## src/rtl/hsv_core_pkg.sv

```systemverilog
// rtl/hsv_core_pkg.sv - shared types and constants for the core commit-order block
package hsv_core_pkg;
   localparam int NUM_EXEC_UNITS      = 5;
   localparam int COMMIT_DATA_W       = 64;
   localparam int COMMIT_TOKEN_W      = 2;
   localparam int STALL_LIMIT_DEFAULT = 1024;

   typedef logic [COMMIT_TOKEN_W-1:0] commit_token_t;

   // Execution unit index; lower index wins a (faulty) token tie.
   typedef enum logic [2:0] {
      ALU        = 3'd0,
      FOO        = 3'd1,
      MEM        = 3'd2,
      BRANCH     = 3'd3,
      CTRLSTATUS = 3'd4
   } unit_idx_e;
endpackage

```

## src/rtl/hsv_core_commit_order_if.sv

```systemverilog
// rtl/hsv_core_commit_order_if.sv - unit result streams and the commit slot bundle
interface hsv_core_commit_order_if #(
   parameter int NUM_UNITS = 5,
   parameter int DATA_W    = 64,
   parameter int TOKEN_W   = 2
);
   localparam int UNIT_W = $clog2(NUM_UNITS);

   logic [NUM_UNITS-1:0]         unit_valid_i;
   logic [NUM_UNITS-1:0]         unit_ready_o;
   logic [NUM_UNITS*DATA_W-1:0]  unit_data_i;
   logic [NUM_UNITS*TOKEN_W-1:0] unit_token_i;
   logic                         out_valid_o;
   logic                         out_ready_i;
   logic [DATA_W-1:0]            out_data_o;
   logic [UNIT_W-1:0]            out_unit_o;

   // Execution units and commit stage side
   modport master (
      output unit_valid_i, unit_data_i, unit_token_i, out_ready_i,
      input  unit_ready_o, out_valid_o, out_data_o, out_unit_o
   );

   // Commit-order block side
   modport slave (
      input  unit_valid_i, unit_data_i, unit_token_i, out_ready_i,
      output unit_ready_o, out_valid_o, out_data_o, out_unit_o
   );
endinterface

```

## src/rtl/hsv_core_commit_order_match.sv

```systemverilog
// rtl/hsv_core_commit_order_match.sv - combinational token matcher with lowest-index select
module hsv_core_commit_order_match
   import hsv_core_pkg::*;
#(
   parameter int NUM_UNITS = NUM_EXEC_UNITS,
   parameter int TOKEN_W   = COMMIT_TOKEN_W,
   parameter int UNIT_W    = $clog2(NUM_UNITS)
) (
   input  logic [NUM_UNITS-1:0]         valid_i,
   input  logic [NUM_UNITS*TOKEN_W-1:0] token_i,
   input  logic [TOKEN_W-1:0]           expect_i,
   output logic [NUM_UNITS-1:0]         match_o,
   output logic [UNIT_W-1:0]            sel_o,
   output logic                         any_match_o,
   output logic                         multi_match_o
);
   // Per-unit match; scanning downward leaves the lowest matching index in sel_o
   always_comb begin
      match_o = '0;
      sel_o   = '0;
      for (int i = NUM_UNITS - 1; i >= 0; i--) begin
         match_o[i] = valid_i[i] & (token_i[i*TOKEN_W +: TOKEN_W] == expect_i);
         if (match_o[i]) sel_o = UNIT_W'(i);
      end
   end

   assign any_match_o   = |match_o;
   // Clearing the lowest set bit leaves something only if two or more matched
   assign multi_match_o = |(match_o & (match_o - NUM_UNITS'(1)));
endmodule

```

## src/rtl/hsv_core_commit_order.sv

```systemverilog
// rtl/hsv_core_commit_order.sv - in-order forwarding of unit results to the commit slot
module hsv_core_commit_order
   import hsv_core_pkg::*;
#(
   parameter int NUM_UNITS   = NUM_EXEC_UNITS,
   parameter int DATA_W      = COMMIT_DATA_W,
   parameter int TOKEN_W     = COMMIT_TOKEN_W,
   parameter int STALL_LIMIT = STALL_LIMIT_DEFAULT
) (
   input  logic                     clk_core,
   input  logic                     rst_core,
   input  logic                     flush_req,
   output logic                     flush_ack,
   hsv_core_commit_order_if.slave   bus,
   output logic [TOKEN_W-1:0]       commit_token_o,
   output logic                     retire_o,
   output logic                     order_err_o
);
   localparam int UNIT_W  = $clog2(NUM_UNITS);
   localparam int STALL_W = $clog2(STALL_LIMIT + 1);

   localparam logic [0:0] ST_RUN   = 1'b0;
   localparam logic [0:0] ST_FLUSH = 1'b1;

   logic [0:0]         state_q, state_d;
   logic               out_valid_q, out_valid_d;
   logic [DATA_W-1:0]  out_data_q, out_data_d;
   logic [UNIT_W-1:0]  out_unit_q, out_unit_d;
   logic [TOKEN_W-1:0] token_q, token_d;
   logic [STALL_W-1:0] stall_q, stall_d;
   logic               err_q, err_d;
   logic               flush_ack_q, flush_ack_d;

   logic [NUM_UNITS-1:0] match;
   logic [UNIT_W-1:0]    sel;
   logic                 any_match;
   logic                 multi_match;
   logic                 run_open;
   logic                 free;
   logic                 accept;

   hsv_core_commit_order_match #(
      .NUM_UNITS (NUM_UNITS),
      .TOKEN_W   (TOKEN_W),
      .UNIT_W    (UNIT_W)
   ) u_match (
      .valid_i       (bus.unit_valid_i),
      .token_i       (bus.unit_token_i),
      .expect_i      (token_q),
      .match_o       (match),
      .sel_o         (sel),
      .any_match_o   (any_match),
      .multi_match_o (multi_match)
   );

   // Acceptance is blocked during reset, in FLUSH and on the cycle a flush is requested
   assign run_open = !rst_core && (state_q == ST_RUN) && !flush_req;
   assign free     = !out_valid_q || bus.out_ready_i;
   assign accept   = run_open && any_match && free;

   assign bus.unit_ready_o = accept ? (match & (NUM_UNITS'(1) << sel)) : '0;
   assign bus.out_valid_o  = out_valid_q;
   assign bus.out_data_o   = out_data_q;
   assign bus.out_unit_o   = out_unit_q;
   assign commit_token_o   = token_q;
   assign retire_o         = accept;
   assign order_err_o      = err_q;
   assign flush_ack        = flush_ack_q;

   // Next state: slot load/drain, token advance, stall tracking and flush sequencing
   always_comb begin
      state_d     = state_q;
      out_valid_d = out_valid_q;
      out_data_d  = out_data_q;
      out_unit_d  = out_unit_q;
      token_d     = token_q;
      stall_d     = stall_q;
      err_d       = err_q;
      flush_ack_d = flush_ack_q;
      if (state_q == ST_RUN) begin
         if (flush_req) begin
            state_d     = ST_FLUSH;
            out_valid_d = 1'b0;
            token_d     = '0;
            stall_d     = '0;
            flush_ack_d = 1'b1;
         end else begin
            if (accept) begin
               out_valid_d = 1'b1;
               out_data_d  = bus.unit_data_i[sel*DATA_W +: DATA_W];
               out_unit_d  = sel;
               token_d     = token_q + TOKEN_W'(1);
               stall_d     = '0;
            end else if (free) begin
               out_valid_d = 1'b0;
            end
            if (!any_match && (|bus.unit_valid_i) && (stall_q != STALL_W'(STALL_LIMIT)))
               stall_d = stall_q + STALL_W'(1);
            if (multi_match || (stall_d == STALL_W'(STALL_LIMIT)))
               err_d = 1'b1;
         end
      end else begin
         out_valid_d = 1'b0;
         token_d     = '0;
         stall_d     = '0;
         if (!flush_req) begin
            state_d     = ST_RUN;
            flush_ack_d = 1'b0;
         end
      end
   end

   // State registers; reset overrides flush and any held slot
   always_ff @(posedge clk_core) begin
      if (rst_core) begin
         state_q     <= ST_RUN;
         out_valid_q <= 1'b0;
         out_data_q  <= '0;
         out_unit_q  <= '0;
         token_q     <= '0;
         stall_q     <= '0;
         err_q       <= 1'b0;
         flush_ack_q <= 1'b0;
      end else begin
         state_q     <= state_d;
         out_valid_q <= out_valid_d;
         out_data_q  <= out_data_d;
         out_unit_q  <= out_unit_d;
         token_q     <= token_d;
         stall_q     <= stall_d;
         err_q       <= err_d;
         flush_ack_q <= flush_ack_d;
      end
   end
endmodule

```

## src/flat_wrapper.sv

```systemverilog
// flat-port wrapper written by rule: the top's interface ports become plain ports
module hsv_core_commit_order_flat import hsv_core_pkg::*;
#(
   parameter int NUM_UNITS   = NUM_EXEC_UNITS,
   parameter int DATA_W      = COMMIT_DATA_W,
   parameter int TOKEN_W     = COMMIT_TOKEN_W,
   parameter int STALL_LIMIT = STALL_LIMIT_DEFAULT
)
  (clk_core, rst_core, flush_req, flush_ack, commit_token_o, retire_o, order_err_o, bus_unit_valid_i, bus_unit_data_i, bus_unit_token_i, bus_out_ready_i, bus_unit_ready_o, bus_out_valid_o, bus_out_data_o, bus_out_unit_o);
  hsv_core_commit_order_if #(.NUM_UNITS(NUM_UNITS), .DATA_W(DATA_W), .TOKEN_W(TOKEN_W)) bus_i ();
  input  logic clk_core;
  input  logic rst_core;
  input  logic flush_req;
  output logic flush_ack;
  output logic [TOKEN_W-1:0] commit_token_o;
  output logic retire_o;
  output logic order_err_o;
  input wire logic [$bits(bus_i.unit_valid_i)-1:0] bus_unit_valid_i;
  input wire logic [$bits(bus_i.unit_data_i)-1:0] bus_unit_data_i;
  input wire logic [$bits(bus_i.unit_token_i)-1:0] bus_unit_token_i;
  input wire logic [$bits(bus_i.out_ready_i)-1:0] bus_out_ready_i;
  output wire logic [$bits(bus_i.unit_ready_o)-1:0] bus_unit_ready_o;
  output wire logic [$bits(bus_i.out_valid_o)-1:0] bus_out_valid_o;
  output wire logic [$bits(bus_i.out_data_o)-1:0] bus_out_data_o;
  output wire logic [$bits(bus_i.out_unit_o)-1:0] bus_out_unit_o;
  assign bus_i.unit_valid_i = bus_unit_valid_i;
  assign bus_i.unit_data_i = bus_unit_data_i;
  assign bus_i.unit_token_i = bus_unit_token_i;
  assign bus_i.out_ready_i = bus_out_ready_i;
  assign bus_unit_ready_o = bus_i.unit_ready_o;
  assign bus_out_valid_o = bus_i.out_valid_o;
  assign bus_out_data_o = bus_i.out_data_o;
  assign bus_out_unit_o = bus_i.out_unit_o;
  hsv_core_commit_order #(.NUM_UNITS(NUM_UNITS), .DATA_W(DATA_W), .TOKEN_W(TOKEN_W), .STALL_LIMIT(STALL_LIMIT)) u_core (.clk_core(clk_core), .rst_core(rst_core), .flush_req(flush_req), .flush_ack(flush_ack), .bus(bus_i), .commit_token_o(commit_token_o), .retire_o(retire_o), .order_err_o(order_err_o));
endmodule
```

## config.mk

```make
export PLATFORM = ihp-sg13g2
export DESIGN_NAME = hsv_core_commit_order_flat
export DESIGN_NICKNAME = d
export VERILOG_FILES = /design/src/rtl/hsv_core_pkg.sv /design/src/rtl/hsv_core_commit_order_if.sv /design/src/rtl/hsv_core_commit_order_match.sv /design/src/rtl/hsv_core_commit_order.sv /design/src/flat_wrapper.sv
export SDC_FILE = /design/constraint.sdc
export NUM_CORES = 1
export LEC_CHECK = 0
export BUFFER_PORTS_ARGS = -buffer_cell sg13g2_buf_2
export CORE_ASPECT_RATIO = 0.7
export CORE_MARGIN = 20
export CORE_UTILIZATION = 43
export CTS_CLUSTER_DIAMETER = 200
export CTS_CLUSTER_SIZE = 7
export DETAILED_ROUTE_END_ITERATION = 7
export PLACE_DENSITY = 0.86
export SETUP_SLACK_MARGIN = 0.4
export SLEW_MARGIN = 20
export SYNTH_ARGS = -nofsm -noshare
export SYNTH_HDL_FRONTEND = slang
export SYNTH_SLANG_ARGS = --single-unit
```

## constraint.sdc

```tcl
create_clock -name clk_core -period 1.3 [get_ports clk_core]
set_input_delay 0.065 -clock clk_core [delete_from_list [all_inputs] [get_ports clk_core]]
set_output_delay 0.065 -clock clk_core [all_outputs]
set_load 0.05 [all_outputs]
```

==> flow_summary.yaml, run 1 <==
run_status:
  run_status: "complete, but fails checks"
  violations_in_the_final_reports: "fanout limit, setup timing"
min_path:
  min-delay-path-class: "primary input to flip-flop"
  worst_hold_path.endpoint: "u_core.bus.out_data_o[49]"
  min_from: "bus_unit_data_i[305]"
  timing.hold.worst_path_depth: 3
synth:
  yosys-top-cells-count: "263 x sg13g2_o21ai_1, 84 x sg13g2_dfrbpq_1, 79 x sg13g2_nand2_1, 70 x sg13g2_and2_1, 69 x sg13g2_and3_1"
  dominant_combinational_cell_family_by_area_after_synthesis: "simple AND/OR/NAND/NOR gates"
  ys_ff_latch: 84
  most_frequently_used_cell_type_in_the_post_synthesis_netlist: "sg13g2_o21ai_1"
  synth.top_cell.area_share_pct: 33.8
  synth.cell_area_sq_mm: 0.0122
  complex_gate_fraction_of_the_synthesized_area_pct: 21.2
  yosys.area_share.xor_xnor_pct: 1.55
  netlist-cell-type-count: 32
  synth-simple-area-share_pct: 34.3
  avgSynthCellArea_sq_um: 13.5
  synth_ff_type: "sg13g2_dfrbpq_1"
  synth.yosys.warnings: 1
  synth_sequential_area_ratio_pct: 33.8
  synthMuxAreaShare_pct: 0.596
  syn-instance-count: 904
  synth_top_area_cell: "sg13g2_dfrbpq_1"
  top_post_synthesis_cells_by_area: "sg13g2_dfrbpq_1 34%, sg13g2_o21ai_1 20%, sg13g2_and3_1 7.2%"
die:
  initial_utilization_pct: 44.6
  core_sq_mm: 0.0273
  io_pins: 417
  rows: 36
  floorplan.die.width_um: 241
  tap_cells: 0
  die_area_sq_mm: 0.0436
  die-height_um: 181
drt:
  ant_nets: 0
  wl_per_cell_um: 31.1
  via_per_inst: 5.91
  remaining_drc_errors: 0
  routed-via-count: 9564
  routed_wl_um: 50300
  drt_pre_antenna_iters: 5
  drt_iter0_drc: 691
timing:
  max_frequency_ghz: 0.588
  rsz0062_at_grt: "yes"
  setup_total_negative_slack_ns: -28.98
  fanout_violations: 1
  clock-skew-final_ns: 0.00607
  count_of_endpoints_failing_hold_in_the_final_timing_report: 0
  slew_headroom_pct: 87.2
  final_period_demand_of_the_worst_path_ns: 1.70
  final_period_util_pct: 131
  report.final.slew_viol_count: 0
  setup_viol_count_final: 88
  tightest_slew_ns: 0.320
  final.setup.worst_slack_ns: -0.400
critical_path:
  worst_path_most_repeated_cell: "sg13g2_buf_16"
  critPathCaptureType: "flip-flop"
  critPathSlowestCell: "sg13g2_o21ai_1"
  worstSetupPathType: "flip-flop to flip-flop"
  setup.reg_to_reg.worst_slack_ns: -0.40
  critPathMaxFanout: 8
  critical_path_required_ns: 1.45
  timing.critical_path.cells: "xnor2_1 -> nand3_1 -> buf_4 -> nand4_1 -> o21ai_1 -> buf_8 -> buf_16 -> buf_16 -> buf_16 -> nand3b_1 -> o21ai_1"
  worst_ep_arrival_time_ns: 1.85
  kind_of_cell_adding_the_most_delay_to_the_critical_path: "buffers and inverters"
  crit_path_max_incr_delay_ns: 0.23
  timing.critical_path.from_type: "flip-flop"
  crit_buf_inv: 5
  critical_path.reg2reg.endpoint: "u_core.bus.out_data_o[32]"
  worstReg2RegStart: "u_core.commit_token_o[0]"
  critical_path_cell_count: 11
  r2r_cells: 11
clocking:
  clk-insertion-delay-late_ns: 0.29
  clk_transition_reported_paths_ns: 0.03
  max-clock-path-buffers: 2
  cts-root-buf: "sg13g2_buf_8"
  cts_tree: "built"
  htreeDepth: 4
  numCtsBuffers: 17
  cts_num_sinks: 84
power:
  vdd_ir_drop_max_mv: 9.85
  static-leakage-power_nw: 592
  total_power_w: 0.00871
  pd_cells_mw_per_mm2: 405
place:
  routabilityCongestion: 0.654
  placement.cell_area_sq_mm: 0.0181
  port_buffers: 416
  dp_hpwl_um: 39200
finish:
  count_of_antenna_diodes_in_the_layout: 0
  flow.area_growth_from_synthesis_pct: 76.6
  final_core_util_pct: 78.8
  design_area_sq_mm: 0.0215
  finalNetCount: 1947
  drive_gt1_share_pct: 40.0
grt:
  antenna_found_initial: 0
  grt-ovfl-total: 0
  global_route_wire_length_before_repair_um: 70900
  largest_net_degree_at_the_start_of_global_routing: 17
  groute.usage.overall_pct: 14.3
  grt_pass1_vias: 9426
job:
  cap_viol_max_count: 0
[metal layers]
layer / vias to the layer above / GRT usage (%) / routed length, um
Metal1: 4634 / - / -
Metal2: 4404 / 33.5 / 23800
Metal3: 521 / 23.8 / 23000
Metal4: 5 / 0.663 / 3390
Metal5: - / 0.0395 / 56
[worst max path at each step]
stage,startpoint,end
CTS,u_core.commit_token_o[0],bus_unit_ready_o[3]
floorplan,u_core.commit_token_o[1],u_core.order_err_o
detailed placement,u_core.commit_token_o[0],u_core.bus.out_data_o[50]
global route,u_core.commit_token_o[0],u_core.bus.out_data_o[36]
global placement,u_core.commit_token_o[0],u_core.bus.out_data_o[50]
finish,u_core.commit_token_o[0],u_core.bus.out_data_o[32]
[kinds of logic (layout without fill, tap and decap cells)]
| group | after synthesis | after routing |
|---|---|---|
| xor+xnor | 13 | 13 |
| compound gates | 284 | 284 |
| flops | 84 | 84 |
| mux | 4 | 4 |
| buf+inv | 112 | 743 |
| other cells | 1 | 84 |
| simple gates | 406 | 406 |
[registers in the layout, indices dropped and copies added, names as in the netlist]
signal                  cells
u_core.bus.out_data_o      64
u_core.bus.out_unit_o       3
u_core.bus.out_valid_o      1
u_core.commit_token_o       2
u_core.flush_ack            1
u_core.order_err_o          1
u_core.stall_q             11
u_core.state_q              1
[placed cells by master, fill, tap and decap left out, types with 11 or more instances in the layout]
cell                    n
sg13g2_a21oi_2         11
sg13g2_and2_1          68
sg13g2_and3_1          64
sg13g2_buf_1          112
sg13g2_buf_16          54
sg13g2_buf_2          452
sg13g2_buf_4           28
sg13g2_buf_8           58
sg13g2_dfrbpq_1        82
sg13g2_dlygate4sd3_1   19
sg13g2_inv_1           19
sg13g2_nand2_1         66
sg13g2_nand2_2         13
sg13g2_nand3_1         13
sg13g2_nand3b_1        65
sg13g2_nand4_1         66
sg13g2_nor2_2          12
sg13g2_o21ai_1        263
sg13g2_tiehi           84
sg13g2_xnor2_1         11
[area by class of cell]
cell class,instances,area [sq um]
inverter,8,56.2
timing repair buffer,706,8700
clock buffer,17,749
clock inverter,12,65.3
tie,84,610
multi-input combinational,707,7210
sequential,84,4120
fill,1098,5790
[repair_timing]
| item | CTS | global route |
|---|---|---|
| gates resized for setup | 142 | 58 |
| endpoints found under the setup margin | 90 | 90 |
| cloned | 0 | 0 |
| endpoints found under the hold margin | 18 | 1 |
| hold buffers | 18 | 1 |
| setup buffers | 37 | 22 |
| pin swaps | 51 | 23 |
[where the power goes]
group          internal (W)  switching, W  total [W]
Clock               0.00187      0.000903    0.00277
Combinational       0.00111       0.00108    0.00219
Sequential          0.00369     0.0000537    0.00374
[worst register-to-register path, delay by kind of cell, from the launching register on]
family	cells	stage delay, ns
buffers and inverters	5	0.52
AND/OR/NAND/NOR	3	0.39
AO/OA/AOI/OAI	2	0.31
flip-flops	1	0.22
XOR/XNOR	1	0.13
[metrics by stage]
| stage | setup WS, ns | hold WS (ns) | cells |
|---|---|---|---|
| 6_report | -0.400 | 0.0203 | 1618 |
| 5_1_grt | -0.473 | 0.00972 | 1618 |
| 4_1_cts | -0.204 | 0.00254 | 1595 |
| 3_5_place_dp | -0.331 | 0.289 | 1511 |
| 3_3_place_gp | -0.262 | 0.284 | 1510 |
| 2_1_floorplan | -0.193 | 0.230 | 987 |
(Power assumes the default switching activity.)
==> inputs of run 2 (changes only) <==
- RECOVER_POWER: default -> 25
==> run 2 against run 1 <==
  * The flow still finishes with violations (fanout limit, setup timing)
  * Routed wire length is 0.19% lower
  * Clock power is essentially flat
  * Cell area down 0.14%
  * Clock skew is essentially flat
  * Final cell count unchanged
==> flow_summary.yaml, run 2 (synthesis results as in run 1) <==
timing:
  final_period_util_pct: 129
  fanout_violations: 1
  report.final.slew_viol_count: 0
  setup_viol_count_final: 88
  final.hold.worst_slack_ns: 0.0210
  clock-skew-final_ns: 0.00606
  max_frequency_ghz: 0.596
  count_of_endpoints_failing_hold_in_the_final_timing_report: 0
  slew_headroom_pct: 86.9
  setup_total_negative_slack_ns: -27.58
  final.setup.worst_slack_ns: -0.379
  rsz0062_at_grt: "yes"
  final_period_demand_of_the_worst_path_ns: 1.68
  tightest_slew_ns: 0.328
die:
  die_area_sq_mm: 0.0436
  die-height_um: 181
  rows: 36
  core_sq_mm: 0.0273
  floorplan.die.width_um: 241
  tap_cells: 0
  initial_utilization_pct: 44.6
  io_pins: 417
power:
  vdd_ir_drop_max_mv: 9.78
  total_power_w: 0.00869
  pd_cells_mw_per_mm2: 405
  static-leakage-power_nw: 592
critical_path:
  worst_ep_arrival_time_ns: 1.84
  worst_path_most_repeated_cell: "sg13g2_buf_16"
  critPathCaptureType: "flip-flop"
  kind_of_cell_adding_the_most_delay_to_the_critical_path: "buffers and inverters"
  crit_path_max_incr_delay_ns: 0.23
  critical_path_required_ns: 1.46
  critPathMaxFanout: 8
  crit_buf_inv: 5
  critical_path_cell_count: 11
  timing.critical_path.cells: "xnor2_1 -> nand3_1 -> buf_4 -> nand4_1 -> o21ai_1 -> buf_8 -> buf_16 -> buf_16 -> buf_16 -> nand3b_1 -> o21ai_1"
  timing.critical_path.from_type: "flip-flop"
  worstSetupPathType: "flip-flop to flip-flop"
  r2r_cells: 11
  critPathSlowestCell: "sg13g2_o21ai_1"
clocking:
  clk_transition_reported_paths_ns: 0.03
  max-clock-path-buffers: 2
  cts_num_sinks: 84
  numCtsBuffers: 17
  clk-insertion-delay-late_ns: 0.29
  cts_tree: "built"
  htreeDepth: 4
  cts-root-buf: "sg13g2_buf_8"
run_status:
  violations_in_the_final_reports: "fanout limit, setup timing"
  run_status: "complete, but fails checks"
place:
  dp_cells: 1511
  dp_hpwl_um: 39200
  pre_cts_slack_ns: -0.331
  routabilityCongestion: 0.654
  port_buffers: 416
finish:
  largest_register_ffs: 64
  flow.area_growth_from_synthesis_pct: 76.4
  count_of_antenna_diodes_in_the_layout: 0
  layout_common_cells: "435 x sg13g2_buf_2, 263 x sg13g2_o21ai_1, 129 x sg13g2_buf_1"
  fillers: 1105
  drive_gt1_share_pct: 38.9
  layout_commonest_cell: "sg13g2_buf_2"
  layout.cells.non_filler: 1618
  finalNetCount: 1947
grt:
  largest_net_degree_at_the_start_of_global_routing: 17
  antenna_found_initial: 0
  grt_pass1_vias: 9426
  grtUsagemetal4_pct: 0.663
  grtUsagemetal3_pct: 23.8
  groute.usage.overall_pct: 14.3
  global_route_wire_length_before_repair_um: 70900
  busiest_layer: "Metal2"
  grt-ovfl-total: 0
  gr-usage-metal2_pct: 33.5
drt:
  drt_pre_antenna_iters: 5
  via_per_inst: 5.92
  remaining_drc_errors: 0
  routed_wl_um: 50200
  drt_iter0_drc: 664
  routed-via-count: 9571
  wl_per_cell_um: 31.0
  ant_nets: 0
job:
  cap_viol_max_count: 0
min_path:
  min-delay-path-class: "primary input to flip-flop"
  timing.hold.worst_path_depth: 3
==> run 2: worst min-delay path, cell delays in order <==
cell            delay [ns]
sg13g2_buf_2          0.06
sg13g2_o21ai_1        0.09
sg13g2_o21ai_1        0.06
==> run 2: layer usage <==
metal / vias to the layer above / routed length [um]
Metal2: 4390 / 23600
Metal4: 6 / 3540
Metal3: 537 / 23000
Metal5: - / 61
Metal1: 4638 / -
==> run 2: path summary, 6_finish.rpt <==
check | to | start | slack (ns)
hold reg to reg | u_core.bus.out_data_o[18] | u_core.bus.out_data_o[18] | 0.29
setup reg to reg | u_core.bus.out_data_o[36] | u_core.commit_token_o[0] | -0.38
hold / removal | u_core.bus.out_data_o[51] | bus_unit_data_i[307] | 0.02
setup / recovery | u_core.bus.out_data_o[36] | u_core.commit_token_o[0] | -0.38
==> run 2: where the power goes <==
group / internal [W] / switching [W]
logic: 0.00110 / 0.00108
clock network: 0.00187 / 0.000900
registers: 0.00369 / 0.0000524
==> run 2: timing repair <==
| item | 4_1_cts | 5_1_grt |
|---|---|---|
| cloned | 0 | 0 |
| pin swaps | 51 | 23 |
| setup buffers | 37 | 22 |
| endpoints found under the hold margin | 18 | 1 |
| resized for setup | 142 | 58 |
| endpoints found under the setup margin | 90 | 90 |
| hold buffers | 18 | 1 |
==> run 2: per-stage QoR <==
step / utilization [%] / cell area, sq um
6_report: 78.7 / 21500
5_1_grt: 78.7 / 21500
4_1_cts: 76.1 / 20800
3_5_place_dp: 66.2 / 18100
3_3_place_gp: 66.2 / 18100
2_1_floorplan: - / 13100
==> run 2: final cells by class <==
type / count / area, sq um / area share (%)
multi-input combinational: 707 / 7210 / 33.6
clock buffer: 17 / 749 / 3.49
timing repair buffer: 706 / 8670 / 40.3
tie: 84 / 610 / 2.84
clock inverter: 12 / 65.3 / 0.304
sequential: 84 / 4120 / 19.2
inverter: 8 / 56.2 / 0.262
==> inputs of run 3 (changes only) <==
--- a/constraint.sdc
+++ b/constraint.sdc
@@ -3,2 +3,2 @@
 set_output_delay 0.065 -clock clk_core [all_outputs]
-set_load 0.05 [all_outputs]
+set_load 0.02 [all_outputs]
==> run 3 against run 2 <==
  * The flow still finishes with violations (fanout limit, setup timing)
  * Total power grew 1.3%
  * Critical endpoint is now u_core.stall_q[8]
  * Final cell count grew 0.62%
  * Global-route usage grew 1.9 points
==> flow_summary.yaml, run 3 (synthesis results as in run 1) <==
grt:
  largest_net_degree_at_the_start_of_global_routing: 17
  antenna_found_initial: 0
  global_route_wire_length_before_repair_um: 79900
  grt-ovfl-total: 0
  grt_pass1_vias: 9983
  groute.usage.overall_pct: 16.2
drt:
  routed_wl_metal3_um: 24400
  drt_iter0_drc: 1192
  remaining_drc_errors: 0
  drt_pre_antenna_iters: 5
  via_per_inst: 6.54
  detailroute.wirelength.metal4_um: 6620
  routed-via-count: 10640
  wl_per_cell_um: 35.8
  ant_nets: 0
  metal2Wirelength_um: 27100
  routed_wl_um: 58300
critical_path:
  setup.reg_to_reg.worst_slack_ns: -0.53
  critPathCaptureType: "flip-flop"
  critical_path.reg2reg.endpoint: "u_core.stall_q[8]"
  worst_ep_arrival_time_ns: 2.00
  critical_path_required_ns: 1.46
  timing.critical_path.from_type: "flip-flop"
  critPathMaxFanout: 5
  worstReg2RegStart: "u_core.commit_token_o[1]"
  worstSetupPathType: "flip-flop to flip-flop"
  r2r_cells: 12
die:
  rows: 36
  floorplan.die.width_um: 241
  initial_utilization_pct: 44.6
  tap_cells: 0
  io_pins: 417
  die-height_um: 181
  core_sq_mm: 0.0273
  die_area_sq_mm: 0.0436
timing:
  tightest_slew_ns: 0.310
  count_of_endpoints_failing_hold_in_the_final_timing_report: 0
  rsz0062_at_grt: "yes"
  setup_viol_count_final: 88
  slew_headroom_pct: 87.6
  final_period_util_pct: 141
  max_frequency_ghz: 0.545
  report.final.slew_viol_count: 0
  fanout_violations: 1
  final.setup.worst_slack_ns: -0.534
  final.hold.worst_slack_ns: 0.0169
  clock-skew-final_ns: 0.00427
  final_period_demand_of_the_worst_path_ns: 1.83
min_path:
  worst_hold_path.endpoint: "u_core.bus.out_data_o[34]"
  min_from: "bus_unit_data_i[290]"
  min-delay-path-class: "primary input to flip-flop"
  timing.hold.worst_path_depth: 3
power:
  pd_cells_mw_per_mm2: 391
  static-leakage-power_nw: 582
  vdd_ir_drop_max_mv: 8.03
clocking:
  clk_transition_reported_paths_ns: 0.03
  clk-insertion-delay-late_ns: 0.30
  numCtsBuffers: 17
  cts_tree: "built"
  cts_num_sinks: 84
  htreeDepth: 4
  cts-root-buf: "sg13g2_buf_8"
  max-clock-path-buffers: 2
finish:
  drive_gt1_share_pct: 42.0
  largest_register_ffs: 64
  layout_common_cells: "436 x sg13g2_buf_2, 263 x sg13g2_o21ai_1, 119 x sg13g2_buf_1"
  flow.area_growth_from_synthesis_pct: 85.1
  layout_commonest_cell: "sg13g2_buf_2"
  finalNetCount: 1957
  count_of_antenna_diodes_in_the_layout: 0
  final_core_util_pct: 82.6
job:
  cap_viol_max_count: 0
run_status:
  run_status: "complete, but fails checks"
  violations_in_the_final_reports: "fanout limit, setup timing"
place:
  routabilityCongestion: 0.639
  pre_cts_slack_ns: -0.441
  dp_hpwl_um: 39800
  port_buffers: 416
==> run 3: cell count changes in the layout (fill, tap and decap cells not counted), sizes merged <==
cell | previous run | this run
buf | 704 | 714
==> run 3: how the worst max path moves through the flow <==
stage	startpoint	endpoint	slack (ns)	cells after the start
finish	u_core.commit_token_o[1]	u_core.stall_q[8]	-0.53	12
global route	u_core.commit_token_o[0]	u_core.stall_q[8]	-0.57	13
CTS	u_core.commit_token_o[1]	u_core.bus.out_data_o[55]	-0.27	10
detailed placement	u_core.commit_token_o[1]	u_core.bus.out_data_o[45]	-0.44	11
global placement	u_core.commit_token_o[0]	u_core.bus.out_data_o[15]	-0.25	10
floorplan	u_core.commit_token_o[1]	u_core.order_err_o	-0.11	12
==> run 3: power by group <==
| part | switching [W] | internal (W) |
|---|---|---|
| Clock | 0.000967 | 0.00187 |
| Combinational | 0.00103 | 0.00118 |
| Sequential | 0.0000602 | 0.00369 |
| Total | 0.00206 | 0.00674 |
==> run 3: worst max-delay path: stages (launching register included) <==
cell	delay (ns)
sg13g2_dfrbpq_2	0.21
sg13g2_xnor2_1	0.14
sg13g2_nand3_1	0.15
sg13g2_nand4_1	0.23
sg13g2_buf_1	0.12
sg13g2_buf_1	0.07
sg13g2_buf_2	0.09
sg13g2_nor4_2	0.20
sg13g2_buf_2	0.15
sg13g2_buf_8	0.08
sg13g2_buf_1	0.08
sg13g2_nand2b_1	0.08
sg13g2_a21oi_2	0.09
==> run 3: what timing repair did <==
action / in CTS / in global routing
setup endpoints to repair: 88 / 88
setup buffers: 49 / 18
gates cloned: 0 / 0
pin swaps: 163 / 28
hold endpoints to repair: 20 / 0
hold buffers: 19 / 0
resized for setup: 210 / 53
==> run 3: cell type report <==
class	instances	area [sq um]
clock buffers	17	749
multi-input cells	707	7350
fillers	903	4760
inverters	8	56.2
flip-flops and latches	84	4120
repair buffers	716	9590
clock inverters	12	65.3
tie cells	84	610
==> run 3: metrics by stage <==
step / instances / instance area [sq um] / power (W) / TNS, ns
detailed placement: 1513 / 18300 / 0.00541 / -16.38
global route: 1628 / 22500 / 0.00903 / -41.62
floorplan: 987 / 13200 / 0.00457 / -6.13
global placement: 1511 / 18300 / 0.00537 / -12.51
CTS: 1610 / 21800 / 0.00854 / -15.42
finish: 1628 / 22500 / 0.00880 / -37.52
==> run 3: routing by layer <==
metal | track usage [%] | share of wire, %
Metal5 | 0.0632 | 0.40
Metal4 | 1.82 | 11
Metal3 | 24.9 | 42
Metal2 | 39.7 | 46
